[config.mk]
export PLATFORM = ihp-sg13g2
export DESIGN_NAME = qpu_instr_sequencer_flat
export DESIGN_NICKNAME = d
export VERILOG_FILES = /design/src/rtl/qpu_pkg.sv /design/src/rtl/qpu_instr_sequencer_if.sv /design/src/rtl/qpu_prog_mem.sv /design/src/rtl/qpu_instr_sequencer.sv /design/src/flat_wrapper.sv
export SDC_FILE = /design/constraint.sdc
export NUM_CORES = 1
export LEC_CHECK = 0
export BUFFER_PORTS_ARGS = -buffer_cell sg13g2_buf_1
export CAP_MARGIN = 20
export CORE_ASPECT_RATIO = 2
export CORE_MARGIN = 20
export CORE_UTILIZATION = 40
export DETAILED_ROUTE_END_ITERATION = 7
export SYNTH_ARGS = -nofsm -noshare
export SYNTH_HDL_FRONTEND = slang
export SYNTH_SLANG_ARGS = --single-unit
[constraint.sdc]
create_clock -name clk -period 1.31 [get_ports clk]
set_input_delay 0.262 -clock clk [delete_from_list [all_inputs] [get_ports clk]]
set_output_delay 0.262 -clock clk [all_outputs]
set_load 0.005 [all_outputs]
[src/rtl/qpu_pkg.sv]
`default_nettype none
// +-----------------------------------------------------------------------------+
// | qpu_pkg : shared QPU instruction format, opcodes and sequencer state type    |
// | Revision: 1.0                                                                |
// +-----------------------------------------------------------------------------+
package qpu_pkg;

  localparam int INSTR_W = 16;
  localparam int FIELD_W = 4;
  localparam int OP_LSB  = 12;
  localparam int TGT_LSB = 8;
  localparam int CTL_LSB = 4;
  localparam int PRM_LSB = 0;

  localparam logic [FIELD_W-1:0] HALT_OP = 4'hF;
  localparam logic [FIELD_W-1:0] OP_NOP  = 4'h0;
  localparam logic [FIELD_W-1:0] OP_X    = 4'h1;
  localparam logic [FIELD_W-1:0] OP_H    = 4'h2;
  localparam logic [FIELD_W-1:0] OP_CNOT = 4'h3;
  localparam logic [FIELD_W-1:0] OP_Z    = 4'h4;
  localparam logic [FIELD_W-1:0] OP_MEAS = 4'h5;

  typedef enum logic [1:0] {
    IDLE  = 2'd0,
    FETCH = 2'd1,
    ISSUE = 2'd2,
    DONE  = 2'd3
  } seq_state_t;

  function automatic logic [FIELD_W-1:0] opcode_of(input logic [INSTR_W-1:0] word);
    return word[OP_LSB +: FIELD_W];
  endfunction

endpackage
`default_nettype wire

[src/rtl/qpu_instr_sequencer_if.sv]
`default_nettype none
// +-----------------------------------------------------------------------------+
// | qpu_instr_sequencer_if : valid/ready instruction channel to the gate core    |
// | Revision: 1.0                                                                |
// +-----------------------------------------------------------------------------+
interface qpu_instr_sequencer_if;
  import qpu_pkg::*;

  logic               instr_valid;
  logic [INSTR_W-1:0] instr_data;
  logic               instr_ready;

  modport master (output instr_valid, output instr_data, input  instr_ready);
  modport slave  (input  instr_valid, input  instr_data, output instr_ready);

endinterface
`default_nettype wire

[src/rtl/qpu_prog_mem.sv]
`default_nettype none
// +-----------------------------------------------------------------------------+
// | qpu_prog_mem : DEPTH x DATA_W program store, one write port, one sync read   |
// | Revision: 1.0                                                                |
// +-----------------------------------------------------------------------------+
module qpu_prog_mem #(
  parameter int DEPTH  = 16,
  parameter int ADDR_W = 4,
  parameter int DATA_W = 16
) (
  input  wire logic              clk,
  input  wire logic              i_wr_en,
  input  wire logic [ADDR_W-1:0] i_wr_addr,
  input  wire logic [DATA_W-1:0] i_wr_data,
  input  wire logic [ADDR_W-1:0] i_rd_addr,
  output logic      [DATA_W-1:0] o_rd_data
);

  logic [DATA_W-1:0] r_mem [DEPTH];
  logic [DATA_W-1:0] r_rd_data;

  // Contents are deliberately left unreset so the array maps onto block RAM.
  always_ff @(posedge clk) begin
    if (i_wr_en) begin
      r_mem[i_wr_addr] <= i_wr_data;
    end
    r_rd_data <= r_mem[i_rd_addr];
  end

  assign o_rd_data = r_rd_data;

endmodule
`default_nettype wire

[src/rtl/qpu_instr_sequencer.sv]
`default_nettype none
// +-----------------------------------------------------------------------------+
// | qpu_instr_sequencer : fetches the loaded program and issues it to the core   |
// | Revision: 1.0                                                                |
// +-----------------------------------------------------------------------------+
module qpu_instr_sequencer
  import qpu_pkg::*;
#(
  parameter int DEPTH  = 16,
  parameter int ADDR_W = 4
) (
  input  wire logic                clk,
  input  wire logic                reset,
  input  wire logic                wr_en,
  input  wire logic [ADDR_W-1:0]   wr_addr,
  input  wire logic [INSTR_W-1:0]  wr_data,
  input  wire logic [ADDR_W:0]     prog_len,
  input  wire logic                start,
  qpu_instr_sequencer_if.master    core_if,
  output logic      [ADDR_W-1:0]   pc,
  output logic      [ADDR_W:0]     issued_cnt,
  output logic                     busy,
  output logic                     done,
  output logic                     error
);

  localparam int                LEN_W     = ADDR_W + 1;
  localparam logic [LEN_W-1:0]  c_len_one = LEN_W'(1);
  localparam logic [LEN_W-1:0]  c_depth   = LEN_W'(DEPTH);

  seq_state_t          r_state, w_state_nxt;
  logic [ADDR_W-1:0]   r_pc, w_pc_nxt;
  logic [LEN_W-1:0]    r_len, w_len_nxt;
  logic [LEN_W-1:0]    r_cnt, w_cnt_nxt;
  logic                r_valid, w_valid_nxt;
  logic [INSTR_W-1:0]  r_data, w_data_nxt;
  logic                r_err, w_err_nxt;
  logic                r_done, w_done_nxt;
  logic                w_mem_we;
  logic                w_len_ok;
  logic                w_last;
  logic [INSTR_W-1:0]  w_rd_data;

  qpu_prog_mem #(
    .DEPTH  (DEPTH),
    .ADDR_W (ADDR_W),
    .DATA_W (INSTR_W)
  ) u_prog_mem (
    .clk       (clk),
    .i_wr_en   (w_mem_we),
    .i_wr_addr (wr_addr),
    .i_wr_data (wr_data),
    .i_rd_addr (r_pc),
    .o_rd_data (w_rd_data)
  );

  assign w_mem_we = wr_en && (r_state == IDLE);
  assign w_len_ok = (prog_len != '0) && (prog_len <= c_depth);
  assign w_last   = (({1'b0, r_pc} + c_len_one) == r_len);

  always_ff @(posedge clk or negedge reset) begin
    if (!reset) begin
      r_state <= IDLE;
      r_pc    <= '0;
      r_len   <= '0;
      r_cnt   <= '0;
      r_valid <= 1'b0;
      r_data  <= '0;
      r_err   <= 1'b0;
      r_done  <= 1'b0;
    end else begin
      r_state <= w_state_nxt;
      r_pc    <= w_pc_nxt;
      r_len   <= w_len_nxt;
      r_cnt   <= w_cnt_nxt;
      r_valid <= w_valid_nxt;
      r_data  <= w_data_nxt;
      r_err   <= w_err_nxt;
      r_done  <= w_done_nxt;
    end
  end

  always_comb begin
    w_state_nxt = r_state;
    w_pc_nxt    = r_pc;
    w_len_nxt   = r_len;
    w_cnt_nxt   = r_cnt;
    w_valid_nxt = r_valid;
    w_data_nxt  = r_data;
    w_err_nxt   = r_err;
    w_done_nxt  = 1'b0;
    unique case (r_state)
      IDLE: begin
        if (start) begin
          if (w_len_ok) begin
            w_state_nxt = FETCH;
            w_pc_nxt    = '0;
            w_len_nxt   = prog_len;
            w_cnt_nxt   = '0;
            w_err_nxt   = 1'b0;
          end else begin
            w_err_nxt  = 1'b1;
            w_done_nxt = 1'b1;
          end
        end
      end
      FETCH: begin
        w_state_nxt = ISSUE;
      end
      ISSUE: begin
        // First ISSUE cycle inspects the fetched word; later cycles wait for ready.
        if (!r_valid) begin
          if (opcode_of(w_rd_data) == HALT_OP) begin
            w_state_nxt = DONE;
            w_done_nxt  = 1'b1;
          end else begin
            w_valid_nxt = 1'b1;
            w_data_nxt  = w_rd_data;
          end
        end else if (core_if.instr_ready) begin
          w_valid_nxt = 1'b0;
          w_cnt_nxt   = r_cnt + c_len_one;
          if (w_last) begin
            w_state_nxt = DONE;
            w_done_nxt  = 1'b1;
          end else begin
            w_pc_nxt    = r_pc + ADDR_W'(1);
            w_state_nxt = FETCH;
          end
        end
      end
      DONE: begin
        w_state_nxt = IDLE;
      end
      default: begin
        w_state_nxt = IDLE;
      end
    endcase
  end

  assign core_if.instr_valid = r_valid;
  assign core_if.instr_data  = r_data;
  assign pc                  = r_pc;
  assign issued_cnt          = r_cnt;
  assign busy                = (r_state != IDLE);
  assign done                = r_done;
  assign error               = r_err;

endmodule
`default_nettype wire

[src/flat_wrapper.sv]
// flat-port wrapper written by rule: the top's interface ports become plain ports
module qpu_instr_sequencer_flat import qpu_pkg::*;
#(
  parameter int DEPTH  = 16,
  parameter int ADDR_W = 4
)
  (clk, reset, wr_en, wr_addr, wr_data, prog_len, start, pc, issued_cnt, busy, done, error, core_if_instr_valid, core_if_instr_data, core_if_instr_ready);
  qpu_instr_sequencer_if core_if_i ();
  input  wire logic clk;
  input  wire logic reset;
  input  wire logic wr_en;
  input  wire logic [ADDR_W-1:0] wr_addr;
  input  wire logic [INSTR_W-1:0] wr_data;
  input  wire logic [ADDR_W:0] prog_len;
  input  wire logic start;
  output logic      [ADDR_W-1:0] pc;
  output logic      [ADDR_W:0] issued_cnt;
  output logic busy;
  output logic done;
  output logic error;
  output wire logic [$bits(core_if_i.instr_valid)-1:0] core_if_instr_valid;
  output wire logic [$bits(core_if_i.instr_data)-1:0] core_if_instr_data;
  input wire logic [$bits(core_if_i.instr_ready)-1:0] core_if_instr_ready;
  assign core_if_instr_valid = core_if_i.instr_valid;
  assign core_if_instr_data = core_if_i.instr_data;
  assign core_if_i.instr_ready = core_if_instr_ready;
  qpu_instr_sequencer #(.DEPTH(DEPTH), .ADDR_W(ADDR_W)) u_core (.clk(clk), .reset(reset), .wr_en(wr_en), .wr_addr(wr_addr), .wr_data(wr_data), .prog_len(prog_len), .start(start), .core_if(core_if_i), .pc(pc), .issued_cnt(issued_cnt), .busy(busy), .done(done), .error(error));
endmodule
==> results of run 1 <==
## worst min path at each step
stage / startpoint / depth (start not counted) / slack [ns] / to
floorplan: u_core.u_prog_mem.o_rd_data[13]$_DFF_P_ / 2 / 0.27 / u_core.core_if.instr_data[13]$_DFFE_PN0P_
global placement: u_core.u_prog_mem.o_rd_data[14]$_DFF_P_ / 2 / 0.28 / u_core.core_if.instr_data[14]$_DFFE_PN0P_
detailed placement: u_core.u_prog_mem.o_rd_data[13]$_DFF_P_ / 2 / 0.28 / u_core.core_if.instr_data[13]$_DFFE_PN0P_
CTS: prog_len[2] / 2 / 0.17 / u_core.r_len[2]$_DFFE_PN0P_
global route: prog_len[2] / 2 / 0.17 / u_core.r_len[2]$_DFFE_PN0P_
finish: prog_len[2] / 2 / 0.21 / u_core.r_len[2]$_DFFE_PN0P_
## layout by cell type (no fill, tap or decap), types with 2 or more instances in the layout
cell type	count
mux2_1	287
nand2_1	19
dfrbpq_1	306
tiehi	272
inv_1	8
xnor2_1	3
a21o_1	8
nand2b_1	13
and2_1	3
a221oi_1	3
nor2_2	7
buf_16	59
buf_8	25
or3_1	2
nor2b_1	15
a21oi_1	20
nand4_1	7
nor2_1	14
o21ai_1	17
or2_1	3
nand3_1	4
buf_2	42
buf_1	137
nor3_2	2
mux4_1	69
buf_4	12
## state kept, by name (all words and copies together) (netlist names)
name / flops
u_core.error: 1
u_core.core_if.instr_data: 16
u_core.r_len: 5
u_core.pc: 4
u_core.core_if.instr_valid: 1
u_core.u_prog_mem.o_rd_data: 16
u_core.r_state: 2
u_core.u_prog_mem.r_mem: 256
u_core.done: 1
u_core.issued_cnt: 5
## per-layer routing
layer / GRT usage [%] / routed length (um)
Metal2: 19.4 / 27200
Metal3: 9.38 / 17400
Metal4: 0 / 831
Metal5: 0 / 17
## repair_timing
item	in CTS	in global routing
endpoints found under the hold margin	0	0
endpoints found under the setup margin	13	104
pin swaps	1	2
setup buffers	0	2
resized for setup	3	13
## report_power, final
part	internal, mW	switching, mW	total [mW]
clock	5.55	2.75	8.31
combinational	5.23	2.79	8.02
sequential	18.4	1.44	19.9
total	29.2	6.98	36.2
## synth_stat cells, drive strengths merged (2+ instances only)
cell type | n | share of area [%]
nor3 | 3 | 0.16
dfrbpq | 307 | 58
a21o | 8 | 0.39
nand2b | 13 | 0.46
nand4 | 7 | 0.29
o21ai | 17 | 0.60
inv | 8 | 0.17
nor2 | 21 | 0.62
and2 | 4 | 0.14
or3 | 2 | 0.098
or2 | 3 | 0.11
nor2b | 16 | 0.57
nor4 | 2 | 0.13
a221oi | 3 | 0.17
xnor2 | 3 | 0.17
nand2 | 19 | 0.53
a21oi | 21 | 0.76
mux2 | 287 | 20
buf | 101 | 5.9
mux4 | 69 | 10
nand3 | 4 | 0.14
## cells by family after synthesis
family          synth area share, %
compound gates                 1.95
xor+xnor                      0.224
buf+inv                        6.10
flops                          58.1
mux                            30.3
other cells                  0.0280
simple gates                   3.35
## through the flow
step | util, % | cells | TNS (ns) | cell area [um2] | power [mW]
4_1_cts | 48.7 | 1366 | 0 | 31100 | 36.4
5_1_grt | 48.9 | 1368 | 0 | 31200 | 37.5
3_3_place_gp | 45.2 | 1316 | -0.599 | 28800 | 27.8
2_1_floorplan | - | 1194 | 0 | 27900 | 25.5
6_report | 48.9 | 1368 | 0 | 31200 | 36.2
3_5_place_dp | 45.2 | 1316 | -0.637 | 28800 | 28.0
## worst max-delay path, delay by kind of cell, from the launching register on
kind / cells / cell delay, ns
flops: 1 / 0.19
simple gates: 3 / 0.39
mux: 1 / 0.20
buf+inv: 2 / 0.34
## final cells by class
| type | instances | area (um2) | area share, % |
|---|---|---|---|
| Timing Repair Buffer | 225 | 2550 | 8.17 |
| Multi-Input combinational cell | 506 | 9290 | 29.8 |
| Clock buffer | 50 | 2270 | 7.28 |
| Sequential cell | 307 | 15000 | 48.3 |
| Tie cell | 272 | 1970 | 6.33 |
| Inverter | 8 | 43.5 | 0.140 |
==> summary.txt, run 1 <==
Cells and area
  – Antenna Cells: 0
  – Layout Nets: 1398
  – Area delta synth->final: 20.3%
  – Fraction of layout cells with a size suffix above 1: 11.1%
  – Fillers: 3420

Clocking
  – CTS Buffer Depth: 3
  – CTS Sinks: 307
  – CTS clock-pin slew for the worst setup and hold paths: 0.02 ns
  – Worst skew pair latency: 0.27 ns
  – # H-tree levels: 3
  – Clock Root Buffer: buf_16
  – Post-CTS Hold Buffers: 0
  – Num CTS Buffers: 48
  – CTS tree: done

Die
  – Core Area: 63800 um2
  – Top Ports: 59
  – Die Area: 87900 um2
  – Die X-Extent: 220 um
  – Row count: 94
  – # Taps: 0
  – Die H: 400 um
  – Starting density of the core: 40.6%

Logic synthesis
  – Cell area after synthesis: 25900 um2
  – Ys Warns: 1
  – Yosys cell types: 35
  – Synth Register Bits: 307
  – Primary FF master, synth: dfrbpq_1
  – Mean area per synthesized cell: 28.1 um2
  – Post-Synthesis Cells: 923
  – Register area share after synthesis: 58.1%

Place
  – Buffers on Ports: 58
  – Final weighted congestion in routability-driven placement: 0.497
  – Final HPWL DP: 35000 um
  – Worst slack, placed: -0.0579 ns

STA
  – Final setup violating endpoints: 0
  – Clock Skew: 0.00466 ns
  – Max-fanout violation count: 0
  – Worst-Margin Slew: 0.246 ns
  – Max-slew headroom: 90.2%
  – Max Clk Rate: 0.808 GHz
  – RSZ-0062 raised after global routing: false
  – WHS: 0.215 ns
  – Final Worst Setup Slack: 0.0727 ns
  – Final worst path period share: 94.5%
  – Final hold vios: 0
  – Final Slew Violations: 0
  – Post-layout min period: 1.24 ns

Worst setup path
  – Crit path kind: flip-flop to flip-flop
  – Maximum fanout along the worst path: 6
  – Slowest CP cell: buf_2
  – Critical Path RT: 1.45 ns
  – WP data arrival: 1.38 ns
  – Reg2Reg Launch Point: u_core.r_state[1]$_DFFE_PN0P_
  – Worst R2R End: u_core.u_prog_mem.r_mem[12][11]$_DFFE_PP_
  – Worst Setup SP: u_core.r_state[1]$_DFFE_PN0P_
  – CP endpoint kind: flip-flop
  – Critical Path Start Type: flip-flop
  – Crit path to: u_core.u_prog_mem.r_mem[12][11]$_DFFE_PP_
  – Crit path cell chain: nor2_2 > nand4_1 > buf_1 > nor3_2 > buf_2 > mux2_1
  – Slowest stage delay, CP: 0.20 ns
  – Reg-to-reg slack, setup: 0.07 ns
  – R2R cell count: 6

Global routing
  – Initial antenna violation count: 1
  – First-pass GRT wire length: 67600 um
  – Tot GR Track Use: 6.92%
  – Grt ovf: 0
  – Largest net degree at the start of global routing: 9
  – Vias in the first global route: 8783

Pwr
  – PwrDens: 1160 nW/um2
  – Leak Pwr: 2280 nW
  – Worst VDD drop: 11.2 mV

Worst hold path
  – Worst min path class: primary input to flip-flop

Routing
  – Post-DR vias/cell: 5.96
  – Antenna-violating nets left: 0
  – DRC: 0
  – WL final: 45500 um
  – Wire per inst: 33.3 um
  – Initial drt markers: 304
  – Drt pass-1 iters: 4
  – Vias: 8154

Job
  – # Max-Cap Violations: 0

Outcome
  – Run status: completed
Power figures use the tool's default switching activity.
==> run 2: changes to the inputs <==
--- a/config.mk
+++ b/config.mk
@@ -11,6 +11,7 @@
 export CORE_MARGIN = 20
 export CORE_UTILIZATION = 40
 export DETAILED_ROUTE_END_ITERATION = 7
+export GPL_TIMING_DRIVEN = 0
 export SYNTH_ARGS = -nofsm -noshare
 export SYNTH_HDL_FRONTEND = slang
 export SYNTH_SLANG_ARGS = --single-unit
==> run 2 against run 1 <==
Compared with the run above: via count grew 6.9%; global-route usage rose by 1.5 points; worst hold slack worse by 0.0054 ns; non-clock buffer count increased by 42; clock power is 1% higher; critical endpoint is now u_core.u_prog_mem.r_mem[15][10]$_DFFE_PP_; largest cell class unchanged; highest routed layer unchanged.
==> summary.txt, run 2 (same netlist as run 1, synthesis figures left out) <==
Place
  – Buffers on Ports: 40
  – Final HPWL DP: 43100 um
  – Cells after DPL: 1297
  – Final weighted congestion in routability-driven placement: 0.490
  – Worst slack, placed: -1.36 ns

STA
  – Max Clk Rate: 0.765 GHz
  – Final setup violating endpoints: 0
  – Max-slew headroom: 86.5%
  – Clock Skew: 0.00559 ns
  – Worst-Margin Slew: 0.338 ns
  – Final Slew Violations: 0
  – Final worst path period share: 99.7%
  – Final hold vios: 0
  – Max-fanout violation count: 0
  – Post-layout min period: 1.31 ns
  – Final Worst Setup Slack: 0.00336 ns
  – RSZ-0062 raised after global routing: true

Cells and area
  – Finished Layout Cells: 1410
  – Antenna Cells: 0
  – Biggest register: u_core.u_prog_mem.r_mem
  – Largest register FFs: 256
  – Most frequent cells in the layout: dfrbpq_1, mux2_1, tiehi, buf_1, buf_16
  – Commonest non-fill, non-tap cell in the layout: dfrbpq_1
  – Layout Nets: 1440
  – Area delta synth->final: 27.4%
  – Fraction of layout cells with a size suffix above 1: 15.0%

Worst setup path
  – Crit path kind: flip-flop to flip-flop
  – Maximum fanout along the worst path: 8
  – Critical Path RT: 1.45 ns
  – R2R cell count: 10
  – Worst R2R End: u_core.u_prog_mem.r_mem[15][10]$_DFFE_PP_
  – CP endpoint kind: flip-flop
  – Reg2Reg Launch Point: u_core.r_state[1]$_DFFE_PN0P_
  – Critical Path Start Type: flip-flop
  – Reg-to-reg slack, setup: 0.003 ns
  – WP data arrival: 1.45 ns

Clocking
  – CTS tree: done
  – Clock Root Buffer: buf_16
  – CTS Sinks: 307
  – CTS Buffer Depth: 3
  – CTS clock-pin slew for the worst setup and hold paths: 0.03 ns
  – Num CTS Buffers: 48
  – # H-tree levels: 3
  – Post-CTS Hold Buffers: 0
  – Worst skew pair latency: 0.27 ns

Global routing
  – Metal3 GRT Util: 9.77%
  – First-pass GRT wire length: 78300 um
  – Top Usage Layer GRT: Metal2
  – Initial antenna violation count: 0
  – Fraction of Metal4 tracks used by global routing: 1.45%
  – Largest net degree at the start of global routing: 9
  – Tot GR Track Use: 8.38%
  – Vias in the first global route: 8986
  – GR Layer Usage Metal2: 24.0%
  – Grt ovf: 0

Worst hold path
  – HP Start: prog_len[3]
  – Hold path depth: 2
  – Hold Path End: u_core.r_len[3]$_DFFE_PN0P_
  – Worst min path class: primary input to flip-flop

Die
  – Row count: 94
  – # Taps: 0
  – Die H: 400 um
  – Starting density of the core: 40.6%
  – Die Area: 87900 um2
  – Top Ports: 59
  – Core Area: 63800 um2
  – Die X-Extent: 220 um

Routing
  – Vias: 8713
  – WL final: 56200 um
  – Drt pass-1 iters: 4
  – Antenna-violating nets left: 0
  – Initial drt markers: 501
  – Wire per inst: 39.8 um
  – DRC: 0
  – Post-DR vias/cell: 6.18

Job
  – # Max-Cap Violations: 0

Pwr
  – Combinational power share: 24.8%
  – Leak Pwr: 2220 nW
  – Worst VDD drop: 9.35 mV
  – PwrDens: 1140 nW/um2
  – NetSw: 7.81 mW
  – Seq pwr share: 52.9%
  – Clock network fraction of design power: 22.3%
  – Switching fraction of total power: 20.8%
  – Internal power: 29.7 mW

Outcome
  – Run status: completed
run 2: worst max path at each step:
stage                                        startpoint                                         to  slack, ns  depth (start not counted)
after global placement         u_core.pc[1]$_DFFE_PN0P_    u_core.u_prog_mem.o_rd_data[10]$_DFF_P_      -0.45                          6
final                     u_core.r_state[1]$_DFFE_PN0P_  u_core.u_prog_mem.r_mem[15][10]$_DFFE_PP_      0.003                         10
after CTS                      u_core.pc[0]$_DFFE_PN0P_    u_core.u_prog_mem.o_rd_data[10]$_DFF_P_      -0.05                          8
after detailed placement       u_core.pc[0]$_DFFE_PN0P_    u_core.u_prog_mem.o_rd_data[10]$_DFF_P_      -1.36                          9
after floorplan                u_core.pc[0]$_DFFE_PN0P_     u_core.u_prog_mem.o_rd_data[2]$_DFF_P_       0.10                          5
after global routing      u_core.r_state[1]$_DFFE_PN0P_  u_core.u_prog_mem.r_mem[15][10]$_DFFE_PP_      -0.09                         10
run 2: critical path, stage by stage, from the launching register on:
cell and delay [ns]:
dfrbpq_1 0.18, buf_8 0.08, nor2_2 0.10, nand4_1 0.13, buf_4 0.12, buf_1 0.09
nor2_2 0.08, buf_8 0.10, buf_16 0.07, buf_16 0.07, mux2_1 0.15
run 2: final cells by class:
| type | count | area [um2] |
|---|---|---|
| tie | 272 | 1970 |
| multi-input combinational | 506 | 9370 |
| clock buffer | 50 | 2270 |
| sequential | 307 | 15000 |
| inverter | 8 | 43.5 |
| timing repair buffer | 173 | 2590 |
| fill | 3262 | 30800 |
| buffer | 94 | 1710 |
run 2: repair_timing:
item | CTS | global route
pin swaps | 11 | 17
setup buffers | 18 | 52
endpoints found under the setup margin | 189 | 213
resized for setup | 141 | 75
run 2: layer usage:
| metal | vias up | routed length (um) |
|---|---|---|
| Metal5 | - | 9 |
| Metal1 | 4374 | - |
| Metal4 | 2 | 3950 |
| Metal3 | 225 | 18500 |
| Metal2 | 4112 | 33700 |
run 2: power groups by stage:
| stage | combinational [mW] | clock [mW] | sequential, mW |
|---|---|---|---|
| floorplan | 6.15 | 0 | 19.4 |
| global placement | 7.93 | 0 | 19.8 |
| detailed placement | 8.31 | 0 | 19.9 |
| CTS | 9.10 | 8.42 | 19.8 |
| global route | 9.91 | 8.74 | 20.1 |
| finish | 9.31 | 8.39 | 19.8 |
run 2: per-stage QoR:
step                      utilization (%)  instance area [um2]  hold WS, ns  total power, mW  setup TNS (ns)
after floorplan                         -                27900        0.266             25.5               0
after global placement               44.1                28200        0.278             27.7          -10.20
after detailed placement             44.9                28600        0.286             28.2          -61.22
after CTS                            49.9                31800        0.175             37.4         -0.0471
after global routing                 51.7                33000        0.164             38.8           -3.00
final                                51.7                33000        0.210             37.5               0
